<file path="src/rtl/cdn_usb4_os_stats_pkg.sv">
// Shared types and constants for the USB4 ordered-set statistics block.
// No logic; type and constant definitions only.
// No flow control; consumers import these definitions directly.
package cdn_usb4_os_stats_pkg;

    typedef enum logic [1:0] {
        OS_TS1   = 2'd0,
        OS_TS2   = 2'd1,
        OS_SLOS1 = 2'd2,
        OS_SLOS2 = 2'd3
    } os_type_e;

    localparam int NUM_OS_TYPES = 4;

    // Direction selector, also the middle bit of a counter index
    localparam logic DIR_TX = 1'b0;
    localparam logic DIR_RX = 1'b1;

endpackage

</file>
<file path="src/rtl/cdn_usb4_sat_counter.sv">
// Saturating event counter with clear and hold controls.
// Latency: an increment is visible on count one cycle after inc.
// No backpressure: clear beats hold, hold beats increment, all-ones never wraps.
module cdn_usb4_sat_counter #(
    parameter int WIDTH = 16
) (
    input  logic             clk,
    input  logic             rst,
    input  logic             inc,
    input  logic             clr,
    input  logic             hold,
    output logic [WIDTH-1:0] count,
    output logic             sat
);

    logic [WIDTH-1:0] count_q;
    logic [WIDTH-1:0] count_d;

    assign count = count_q;
    assign sat   = &count_q;

    // Next-state: clear has top priority, then hold, then a non-wrapping increment
    always_comb begin
        count_d = count_q;
        if (clr) begin
            count_d = '0;
        end else if (hold) begin
            count_d = count_q;
        end else if (inc && !sat) begin
            count_d = count_q + 1'b1;
        end
    end

    // Counter state register
    always_ff @(posedge clk or posedge rst) begin
        if (rst) begin
            count_q <= '0;
        end else begin
            count_q <= count_d;
        end
    end

endmodule

</file>
<file path="src/rtl/cdn_usb4_os_stats_monitor.sv">
// Per-lane TX/RX ordered-set counters plus RX run tracking for training lock.
// Latency: counts readable 1 cycle after the strobe, rd_data 1 cycle after rd_en, lock 2 cycles.
// No backpressure: every strobe is accepted, one read result per cycle.
module cdn_usb4_os_stats_monitor
    import cdn_usb4_os_stats_pkg::*;
#(
    parameter int NUM_LANES    = 2,
    parameter int CNT_WIDTH    = 16,
    parameter int CONSEC_WIDTH = 5,
    parameter int LOCK_THRESH  = 16
) (
    input  logic                   clk,
    input  logic                   rst,
    input  logic [NUM_LANES-1:0]   tx_os_valid,
    input  logic [2*NUM_LANES-1:0] tx_os_type,
    input  logic [NUM_LANES-1:0]   rx_os_valid,
    input  logic [2*NUM_LANES-1:0] rx_os_type,
    input  logic [NUM_LANES-1:0]   rx_os_err,
    input  logic                   cnt_clear,
    input  logic                   cnt_freeze,
    input  logic                   rd_en,
    input  logic [1:0]             rd_lane,
    input  logic                   rd_dir,
    input  logic [1:0]             rd_type,
    output logic                   rd_valid,
    output logic [CNT_WIDTH-1:0]   rd_data,
    output logic [NUM_LANES-1:0]   rx_lock,
    output logic [2*NUM_LANES-1:0] rx_lock_type,
    output logic                   any_sat
);

    // Counter index is {lane, dir, type}; 32 slots cover the full rd_lane range
    localparam int NUM_CNT  = NUM_LANES * 2 * NUM_OS_TYPES;
    localparam int RD_SLOTS = 32;
    localparam logic [CONSEC_WIDTH-1:0] CONSEC_MAX = {CONSEC_WIDTH{1'b1}};
    localparam logic [CONSEC_WIDTH-1:0] LOCK_LVL   = CONSEC_WIDTH'(LOCK_THRESH);

    logic [CNT_WIDTH-1:0] cnt_w [NUM_CNT];
    logic [NUM_CNT-1:0]   sat_w;

    for (genvar l = 0; l < NUM_LANES; l++) begin : g_lane
        for (genvar d = 0; d < 2; d++) begin : g_dir
            for (genvar t = 0; t < NUM_OS_TYPES; t++) begin : g_type
                localparam int IDX = l * 8 + d * 4 + t;
                logic inc_w;

                if (d == int'(DIR_TX)) begin : g_tx
                    assign inc_w = tx_os_valid[l] && (tx_os_type[2*l +: 2] == 2'(t));
                end else begin : g_rx
                    assign inc_w = rx_os_valid[l] && (rx_os_type[2*l +: 2] == 2'(t));
                end

                cdn_usb4_sat_counter #(
                    .WIDTH (CNT_WIDTH)
                ) u_cnt (
                    .clk   (clk),
                    .rst   (rst),
                    .inc   (inc_w),
                    .clr   (cnt_clear),
                    .hold  (cnt_freeze),
                    .count (cnt_w[IDX]),
                    .sat   (sat_w[IDX])
                );
            end
        end

        // RX run tracker: length of the current run of identical ordered sets
        os_type_e              last_type_q, last_type_d;
        logic [CONSEC_WIDTH-1:0] consec_q, consec_d;
        logic                    lock_q;
        os_type_e                lock_type_q;
        os_type_e                rx_type_w;

        assign rx_type_w = os_type_e'(rx_os_type[2*l +: 2]);

        // Run update: an error empties the run, a differing type restarts it at 1
        always_comb begin
            last_type_d = last_type_q;
            consec_d    = consec_q;
            if (rx_os_err[l]) begin
                consec_d = '0;
            end else if (rx_os_valid[l]) begin
                if ((rx_type_w == last_type_q) && (consec_q != '0)) begin
                    if (consec_q != CONSEC_MAX) begin
                        consec_d = consec_q + 1'b1;
                    end
                end else begin
                    last_type_d = rx_type_w;
                    consec_d    = CONSEC_WIDTH'(1);
                end
            end
        end

        // Run state and the registered lock view derived from it
        always_ff @(posedge clk or posedge rst) begin
            if (rst) begin
                last_type_q <= OS_TS1;
                consec_q    <= '0;
                lock_q      <= 1'b0;
                lock_type_q <= OS_TS1;
            end else begin
                last_type_q <= last_type_d;
                consec_q    <= consec_d;
                lock_q      <= (consec_q >= LOCK_LVL);
                lock_type_q <= last_type_q;
            end
        end

        assign rx_lock[l]             = lock_q;
        assign rx_lock_type[2*l +: 2] = lock_type_q;
    end

    // Read mux over a zero-padded slot array so out-of-range lanes read 0
    logic [CNT_WIDTH-1:0] rd_mux_w [RD_SLOTS];
    logic [4:0]           rd_idx_w;

    assign rd_idx_w = {rd_lane, rd_dir, rd_type};

    // Populate the implemented slots; the rest stay zero
    always_comb begin
        for (int i = 0; i < RD_SLOTS; i++) begin
            rd_mux_w[i] = '0;
        end
        for (int i = 0; i < NUM_CNT; i++) begin
            rd_mux_w[i] = cnt_w[i];
        end
    end

    logic                 rd_valid_q;
    logic [CNT_WIDTH-1:0] rd_data_q;
    logic                 any_sat_q;

    // Registered read port and saturation summary
    always_ff @(posedge clk or posedge rst) begin
        if (rst) begin
            rd_valid_q <= 1'b0;
            rd_data_q  <= '0;
            any_sat_q  <= 1'b0;
        end else begin
            rd_valid_q <= rd_en;
            if (rd_en) begin
                rd_data_q <= rd_mux_w[rd_idx_w];
            end
            any_sat_q <= |sat_w;
        end
    end

    assign rd_valid = rd_valid_q;
    assign rd_data  = rd_data_q;
    assign any_sat  = any_sat_q;

endmodule

</file>
<file path="config.mk">
export PLATFORM = asap7
export DESIGN_NAME = cdn_usb4_os_stats_monitor
export DESIGN_NICKNAME = d
export VERILOG_FILES = /design/src/rtl/cdn_usb4_os_stats_pkg.sv /design/src/rtl/cdn_usb4_sat_counter.sv /design/src/rtl/cdn_usb4_os_stats_monitor.sv
export SDC_FILE = /design/constraint.sdc
export NUM_CORES = 1
export LEC_CHECK = 0
export BUFFER_PORTS_ARGS = -buffer_cell BUFx4_ASAP7_75t_R
export CORE_ASPECT_RATIO = 0.6
export CORE_UTILIZATION = 40
export CORNER = BC
export DETAILED_ROUTE_END_ITERATION = 6
export PLACE_DENSITY_LB_ADDON = 0.2
export SYNTH_ARGS = -nofsm -noshare
export SYNTH_HDL_FRONTEND = slang
export SYNTH_SLANG_ARGS = --single-unit
export TNS_END_PERCENT = 30
</file>
<file path="constraint.sdc">
# times in ps, capacitances in fF
create_clock -name clk -period 740 [get_ports clk]
set_clock_uncertainty 15 [all_clocks]
set_input_delay 74 -clock clk [delete_from_list [all_inputs] [get_ports clk]]
set_output_delay 74 -clock clk [all_outputs]
set_load 2 [all_outputs]
</file>
* Word-level counts from Yosys, hierarchy flattened
Cells that the tools add are included.
** Storage, ports and cells
- Register bits :: 294
- Word-level logic and storage cells :: 242
** Cells by class
- Add/subtract/negate cells :: 18
- Order comparisons :: 3
- Equality and inequality tests :: 19
- Mux-type cells :: 59
- Bitwise gates (word level) :: 5
- Reductions and logical operators :: 111
** Operator list (count)
- 16-bit two-way mux :: 50
- 16-bit by 1-bit adder with 16-bit output, second input constant :: 16
- 16-bit AND reduction :: 16
- 16-bit binary-select mux with 5-bit select :: 1
- 5-bit two-way mux :: 8
- 2-bit AND reduction :: 18
- 2-bit nonzero test :: 18
- 1-bit logical AND :: 34
- 2-bit == test, second input constant :: 8
- 1-bit logical NOT :: 16
- 16-bit OR reduction :: 1
- 5-bit by 1-bit adder with 5-bit output, second input constant :: 2
- 5-bit >= comparator, second input constant :: 2
- 5-bit inequality test, second input constant :: 2
- 5-bit nonzero test :: 2
- 2-bit by 1-bit == test with 1-bit output, second input constant :: 4
- 2-bit logical NOT :: 4
- 6-bit >= comparator, second input constant :: 1
- 3-bit by 2-bit inequality test with 1-bit output, second input constant :: 2
- 5-bit inverter with 6-bit output :: 1
- 3-bit AND reduction :: 2
- 2-bit == test :: 2
- 1-bit inverter :: 4
- 2-bit inequality test, second input constant :: 1

* Logic depth before layout (Yosys ltp)
Gate-level depths: netlist of the first run.
- Depth in word-level cells :: 6
- Depth in mapped cells :: 8
- Mapped depth without buffers :: 5

* Cells and area by module
Synthesis of the first run repeated with hierarchy kept, for this count alone.
** Unflattened totals
- Cells, all modules :: 2226
- Area, all modules :: 292.708 µm²
** By module, submodules not included
- cdn_usb4_sat_counter :: times used 16, cells each 99, area each 14.026 µm², sequential area each 6.065 µm²
- cdn_usb4_os_stats_monitor :: times used 1, cells each 642, area each 68.293 µm², sequential area each 14.405 µm²

* Least setup slack after synthesis of the first run
No wires, ideal clock.
- Kind :: input -> register
- From :: input rd_type[0]
- To :: register rd_data_q[0] (netlist: rd_data[0])
- Setup time :: 5.4 ps
- Arrival time :: 237.2 ps
- Data required time :: 719.6 ps
- Slack :: 482.4 ps
- Cell stages on the path :: 8
- Buffers on the path :: 3
- Cells stage by stage :: BUFx2 BUFx2 BUFx2 NAND2x1 OA211x2 OR3x1 AO33x2 AO21x1
** Between the ends
- Cells in the longest elaborated chain, start to end :: 4
** Ends and longest elaborated chain
- from (decl) :: RTL line cdn_usb4_os_stats_monitor.sv:24 : input logic [1:0] rd_type,
- 5-bit inverter with 6-bit output (implied by the code) :: RTL line cdn_usb4_os_stats_monitor.sv:142 : rd_data_q <= rd_mux_w[rd_idx_w];
- 16-bit binary-select mux with 5-bit select :: RTL line cdn_usb4_os_stats_monitor.sv:142
- 16-bit two-way mux (implied by the code) (2 in series) :: RTL line cdn_usb4_os_stats_monitor.sv:142
- to (signal assigned) :: RTL line cdn_usb4_os_stats_monitor.sv:142
- to (decl) :: RTL line cdn_usb4_os_stats_monitor.sv:130 : logic [CNT_WIDTH-1:0] rd_data_q;
Every way passes these cells. The select of a mux whose other input is x is not followed.
A chain may end at the register's enable or synchronous reset.

* Worst setup path in the final report of the first run
- From :: input rd_type[0]
- To :: register rd_data_q[3] (netlist: rd_data[3])
Same word-level chain as after synthesis.

==> metrics list, run 1 <==
- For this design, the CTS-stage hold fixing added 2 buffers.
* Buffer levels on the longest clock path: 3
* Synthesized-area fraction occupied by xor and xnor cells: 4.94%
- For this run, global-route usage on M2 was measured as 29.3%.
- Gr usage total: 10.1%
- In the synthesized netlist, the number of instances is 1972.
- Final Hold Viols: 0
* Worst-path maximum fanout: 106
- Routed Antenna Nets: 0
* Type of the worst setup path: in2reg
- Post-CTS setup-driven buffer insertion count: 0
- Power spread over the standard cell area amounts to 3290 nW/um^2.
- The worst path uses 47.2% of the clock period.
- Prevailing post-synth register cell: DFFASRHQNx1_ASAP7_75t_R
* Sinks on Clock Net: 294
* Required arrival time at the worst endpoint: 784 ps
* Startpoint types: input port
* Most frequent cells in the layout: DFFASRHQNx1_ASAP7_75t_R, TIEHIx1_ASAP7_75t_R, INVx1_ASAP7_75t_R
- The tree is rooted in a BUFx8_ASAP7_75t_R.
- Buffers inserted during clock tree synthesis total 17.
- Number of remaining DRC errors: 0
- The min-delay analysis places its worst path in the category in2async.
* Vias in the first global route: 16577
- During I/O placement, the number of pins put on the boundary was 48.
- Final Worst Setup Slack: 391 ps
- The first TritonRoute pass finished after 4 iterations.
- Share of post-route cells with drive strength above 1: 24.8%
* Via density per instance: 8.44
- For this run, global-route usage on M4 was measured as 3.16%.
- After routing, the total negative slack on setup checks comes to 0 ps.
* Clock tree from TritonCTS: built
- For the pin with the worst max-slew slack, the measured transition is 326 ps.
- Yosys warning total: 1
- In this run, post-CTS repair resized a total of 0 instances.
* Clock latency on the worst-skew pair: 71 ps
- Number of placement rows: 74
* Core area: 669 sq um
- For this design the static power due to leakage is 145 nW.
- HPWL reported at the end of detailed placement: 4870 microns
- The final layout contains 2252 nets.
* Power, Total: 0.000962 W
- Unrepaired setup endpoints after global routing: no
* Share of the yosys chip area belonging to registers: 41.4%
* Total Routed Length: 6800 microns
- VDD IR-drop max: 1.87 mV
- The first global-routing pass estimated 10000 microns of wire.
* Distinct cells, synth: 37
- The global routing stage identified its most utilized layer as M2.
- Finish-stage setup viols: 0
- Basic-gate share of the synthesized area counting and, or, nand and nor cells: 27.9%
- For the worst setup path, the data arrival time is 393 ps.
- Count of antenna diodes in the layout: 0
* Number of port buffers: 47
* Adder-cell share of the synthesized area: 0%
* Run status: finished, violations left
* Overflow left after global routing: 0
- Worst Setup End Kind: flip-flop
- At the end of routability-driven placement, the weighted congestion stood at 0.596.
* Slew headroom: -1.98%
* Worst hold margin: 5.55 ps
- Max-cap violation count: 0
* Flip-flop and latch count after synthesis: 294
- Largest family of logic cells by synthesized area: simple AND/OR/NAND/NOR gates
- Entering global routing, the biggest net connects 116 pins.
- Violated checks: max-slew violations
- The synthesized netlist occupies a cell area of 269 sq um.
- Area enclosed by the die boundary: 785 sq um
- Area growth from synthesis to layout: 8.61%
* Number of levels in the clock H-tree: 1
* Cell area after placement: 285 sq um
- Horizontal die dimension: 35.5 microns
- Across all layers, the routed design uses 20468 vias.
- For this run, the top clock speed supported by timing is 2.87 GHz.
- After clock tree synthesis, the clock-pin slew on the worst setup and hold paths is 13 ps.
- OpenSTA, run right after detailed placement, puts the worst setup slack at 387 ps.
* Die Ht: 22.1 microns
* DRT iter0 DRCs: 668
- M3 global-route usage: 16.6%
* Starting density of the core: 40.3%
- Complex-gate fraction of the synthesized area: 18.6%
- Final count of pins violating max slew: 17
* Proportion of register bits with asynchronous set or reset after synthesis: 100%
- Once layout is done, the placed cells without fillers occupy 293 sq um.
- After layout, the minimum clock period comes to 349 ps.
* Mean instance size in the synthesized netlist: 0.137 sq um
- Routed WL per cell: 2.81 microns
## cells by family after synthesis
group	after synthesis
compound gates	441
xor+xnor	83
buf+inv	356
flops	294
other cells	1
simple gates	797
## layout make-up
type | instances | area [sq um]
clock buffers | 23 | 5.98
well taps | 186 | 5.42
flip-flops and latches | 294 | 111
multi-input cells | 1321 | 139
clock inverters | 6 | 0.729
tie cells | 294 | 12.9
repair buffers | 63 | 7.12
fillers | 3339 | 376
inverters | 237 | 10.4
## state kept, by name (all words and copies together) (netlist names)
| register | flops |
|---|---|
| g_lane.g_dir.g_type.u_cnt.count | 256 |
| rd_data | 16 |
| g_lane.consec_q | 10 |
| g_lane.last_type_q | 4 |
| g_lane.lock_type_q | 4 |
| g_lane.lock_q | 2 |
| any_sat | 1 |
| rd_valid | 1 |
## power by group
| part | internal (W) | switching (W) | leakage (nW) |
|---|---|---|---|
| sequential | 0.000344 | 0.00000549 | 29.6 |
| combinational | 0.0000614 | 0.0000972 | 109 |
| clock | 0.000230 | 0.000224 | 6.25 |
## worst paths after layout
check	start	cells past startpoint	endpoint	slack (ps)
worst max-delay path	rd_type[0]	6	rd_data[3]	391
worst min register to register	g_lane[0].last_type_q[1]	1	g_lane[0].lock_type_q[1]	26
worst max register to register	g_lane[1].g_dir[1].g_type[1].u_cnt.count[5]	5	g_lane[1].g_dir[1].g_type[1].u_cnt.count[13]	431
min in group clk	rd_en	2	rd_valid	9
worst min-delay path	rst	2	g_lane[0].g_dir[0].g_type[3].u_cnt.count[8]	6
max in group asynchronous	rst	4	g_lane[1].g_dir[0].g_type[0].u_cnt.count[0]	551
## layer usage
metal | wire length, microns | up-vias
M1 | - | 7140
M3 | 2800 | 1486
M7 | 0 | -
M6 | 0 | 0
M5 | 106 | 0
M4 | 877 | 94
M2 | 3020 | 11748
## cells in the mapped netlist (2+ instances only)
cell type	instances	share of area [%]
AO33x2_ASAP7_75t_R	16	0.87
AND4x1_ASAP7_75t_R	34	1.3
OR4x1_ASAP7_75t_R	72	2.7
AND2x2_ASAP7_75t_R	86	2.8
NOR3x1_ASAP7_75t_R	24	1.4
OR5x1_ASAP7_75t_R	44	1.9
OAI21x1_ASAP7_75t_R	92	4.0
OR3x1_ASAP7_75t_R	160	5.2
BUFx2_ASAP7_75t_R	115	3.1
XNOR2x2_ASAP7_75t_R	63	3.7
OA21x2_ASAP7_75t_R	32	1.2
DFFASRHQNx1_ASAP7_75t_R	294	41
OR2x4_ASAP7_75t_R	2	0.087
AND3x1_ASAP7_75t_R	90	2.9
OR2x2_ASAP7_75t_R	47	1.5
NOR2x1_ASAP7_75t_R	57	1.9
NAND2x1_ASAP7_75t_R	160	5.2
OA22x2_ASAP7_75t_R	3	0.16
XOR2x2_ASAP7_75t_R	20	1.2
OA211x2_ASAP7_75t_R	187	8.1
AO21x1_ASAP7_75t_R	58	1.9
NAND3x1_ASAP7_75t_R	5	0.30
AOI21x1_ASAP7_75t_R	46	2.0
INVx1_ASAP7_75t_R	237	3.8
AOI211x1_ASAP7_75t_R	2	0.13
BUFx6f_ASAP7_75t_R	3	0.16
AND5x1_ASAP7_75t_R	13	0.56
## per-stage QoR
step	utilization [%]	cells
after floorplan	-	2265
after global placement	42.6	2390
after detailed placement	42.6	2390
after CTS	43.6	2421
after global routing	43.8	2424
final	43.8	2424
## worst max-delay path, stage by stage
cell	delay, ps
BUFx5_ASAP7_75t_R	24
BUFx6f_ASAP7_75t_R	39
OA211x2_ASAP7_75t_R	70
OR3x1_ASAP7_75t_R	26
AO33x2_ASAP7_75t_R	33
AO21x1_ASAP7_75t_R	17
No activity file was read; power rests on OpenSTA's default activity.
==> run 2, diff against run 1 <==
- clock period: 740 -> 350 ps (I/O delays scaled with it)
==> metrics list, run 2 (synthesis gave the netlist of run 1 again) <==
- Core occupancy in the finished layout: 44.4% (was 43.8%)
- The cell area power density is 7000 nW/um^2 (was 3290 nW/um^2).
- Buffer levels on the longest clock path: 3 (unchanged)
- Worst Hold Class: in2reg (was in2async)
- Routability-driven placement congestion ratio: 0.614 (was 0.596)
- The DRC violation count after routing was 0 (unchanged).
- DP Cell Count: 2405 (was 2390)
* Slowest cell on the critical path: DFFASRHQNx1_ASAP7_75t_R (was OA211x2_ASAP7_75t_R)
- The initial standard-cell utilization of the core came to 40.3% (unchanged).
* Clock tree from TritonCTS: built (unchanged)
- Gr usage total: 9.96% (was 10.1%)
* Worst-path maximum fanout: 11 (was 106)
* Vias in the first global route: 16852 (was 16577)
* Via density per instance: 8.31 (was 8.44)
- Required arrival time at the worst endpoint: 391 ps (was 784 ps)
- Maximum clock frequency: 3.46 GHz
* Number of buffers inserted during clock tree synthesis: 17 (unchanged)
- The worst slew slack as a fraction of its limit came to 53.1% (was -1.98%).
- Wire length on M4: 820 microns (was 877 microns)
* Stages on the worst setup path: 5 (was 6)
- Number of placement rows: 74 (unchanged)
* Run status: finished, final reports clean (was finished, violations left)
* CP bufs+invs: 0 (was 2)
- The number of cells on the worst reg-to-reg path is 5 (unchanged).
- The number of inserted diodes was 0 (unchanged).
* DRT iter0 DRCs: 692 (was 668)
* Horizontal die dimension: 35.5 microns (unchanged)
- Core area: 669 sq um (unchanged)
* Number of flip-flops under the largest register name: 256 (unchanged)
- The max capacitance violation total is 0 (unchanged).
* Most frequent cells in the layout: DFFASRHQNx1_ASAP7_75t_R, TIEHIx1_ASAP7_75t_R, INVx1_ASAP7_75t_R (unchanged)
- The wire length of the first global-routing pass is 9870 microns (was 10000 microns).
* Fin cells: 2475 (was 2424)
- The critical path launch point type is a flip-flop (was input port).
* Power, Total: 0.00208 W (was 0.000962 W)
* Number of buffers inserted for hold repair after clock tree synthesis: 40 (was 2)
* Arrival time at the worst endpoint: 331 ps (was 393 ps)
- The fraction of final layout cells sized beyond drive strength 1 is 26.4% (was 24.8%).
* Type of the worst setup path: reg2reg (was in2reg)
- Area growth from synthesis to layout: 10.2% (was 8.61%)
- VDD IR-drop max: 3.76 mV (was 1.87 mV)
- Most prevalent standard cell on the critical path: OR4x1_ASAP7_75t_R
- The total die area is 785 sq um (unchanged).
* Total Routed Length: 6680 microns (was 6800 microns)
- The delay of the slowest cell on the worst path came to 55 ps (was 70 ps).
* Overflow left after global routing: 0 (unchanged)
- The detailed-router iteration count before antenna repair came to 4 (unchanged).
- Final Hold Viols: 0 (unchanged)
* Largest net degree at the start of global routing: 69 (was 116)
* Finish-stage setup viols: 0 (unchanged)
* Family with the most delay on the worst path: simple AND/OR/NAND/NOR gates (was compound AO/OA/AOI/OAI gates)
* Routed Antenna Nets: 0 (unchanged)
* Clock transition time at the flip-flop clock pins of the worst setup and hold paths: 14 ps (was 13 ps)
- The final HPWL from detailed placement is 4830 microns (was 4870 microns).
- The average wire per cell in the routed design was 2.70 microns (was 2.81 microns).
* Worst Setup End Kind: flip-flop (unchanged)
- The routed length on M2 came to 2990 microns (was 3020 microns).
- Number of nets in the layout: 2302 (was 2252)
* Routed vias: 20555 (was 20468)
* Die Ht: 22.1 microns (unchanged)
- Post-CTS setup-driven buffer insertion count: 0 (unchanged)
- The number of max-slew violations in the final report is 0 (was 17).
- Unrepaired setup endpoints after global routing: no (unchanged)
- Worst hold path stage count: 5
- Clock latency on the worst-skew pair: 70 ps (was 71 ps)
- Wire length on M3: 2780 microns (was 2800 microns)
- Number of port buffers: 47 (unchanged)
- The standby leakage power came to 148 nW (was 145 nW).
- The cell chosen for the clock root is BUFx8_ASAP7_75t_R (unchanged).
- Final worst path period share: 82.6%
- Top Metal Used: M5 (unchanged)
* Cell-by-cell listing of the critical path: OR4x1 > OR4x1 > NAND3x1 > NOR3x1 > OAI21x1 (was BUFx5 > BUFx6f > OA211x2 > OR3x1 > AO33x2 > AO21x1)
* Top-level port count: 48 (unchanged)
* Accumulated negative setup slack: 0 ps (unchanged)
- Number of levels in the clock H-tree: 1 (unchanged)
- Time the worst path needs with I/O delays and setup: 289 ps
- The post-cts repair resize count is 0 (unchanged).
- The number of sinks on the clock net came to 294 (unchanged).
* Worst-margin pin slew: 150 ps (was 326 ps)
[run 2: where the power goes]
part	total, W	switching, W	internal, W
Sequential	0.000740	0.0000119	0.000728
Clock	0.00100	0.000477	0.000523
Combinational	0.000337	0.000209	0.000127
[run 2: cell type report]
cell class                 instances  area (sq um)
tie                              294          12.9
sequential                       294           111
fill                            3332           372
tap                              186          5.42
inverter                         237          10.5
clock buffer                      24          6.37
clock inverter                     6         0.583
timing repair buffer             113          11.0
multi-input combinational       1321           139
[run 2: metal layers]
layer,global-route usage [%],vias up
M3,16.7,1388
M7,0,-
M1,-,7241
M2,28.7,11839
M5,0.881,0
M4,2.86,87
M6,0,0
[run 2: final timing paths]
path	start	to	slack, ps
worst min register to register	g_lane[1].consec_q[4]	g_lane[1].lock_q	26
min in group asynchronous	rst	g_lane[0].g_dir[1].g_type[0].u_cnt.count[14]	11
max in group asynchronous	rst	g_lane[0].g_dir[1].g_type[3].u_cnt.count[13]	254
worst max-delay path	g_lane[1].g_dir[1].g_type[1].u_cnt.count[5]	g_lane[1].g_dir[1].g_type[1].u_cnt.count[14]	61
worst max register to register	g_lane[1].g_dir[1].g_type[1].u_cnt.count[5]	g_lane[1].g_dir[1].g_type[1].u_cnt.count[14]	61
worst min-delay path	cnt_clear	g_lane[0].g_dir[0].g_type[0].u_cnt.count[10]	4
[run 2: stage by stage]
stage          setup slack [ps]  hold WS (ps)  instance area (sq um)
6_report                   60.8          3.76                    297
4_1_cts                    64.4         0.441                    297
3_5_place_dp               61.0          26.2                    287
5_1_grt                    52.9          2.37                    297
3_3_place_gp               64.5          26.3                    287
2_1_floorplan              23.3          10.0                    282
[run 2: worst register-to-register path: stages, from the launching register on]
cell and delay (ps):
DFFASRHQNx1_ASAP7_75t_R 55, OR4x1_ASAP7_75t_R 53, OR4x1_ASAP7_75t_R 53, NAND3x1_ASAP7_75t_R 51, NOR3x1_ASAP7_75t_R 35, OAI21x1_ASAP7_75t_R 15
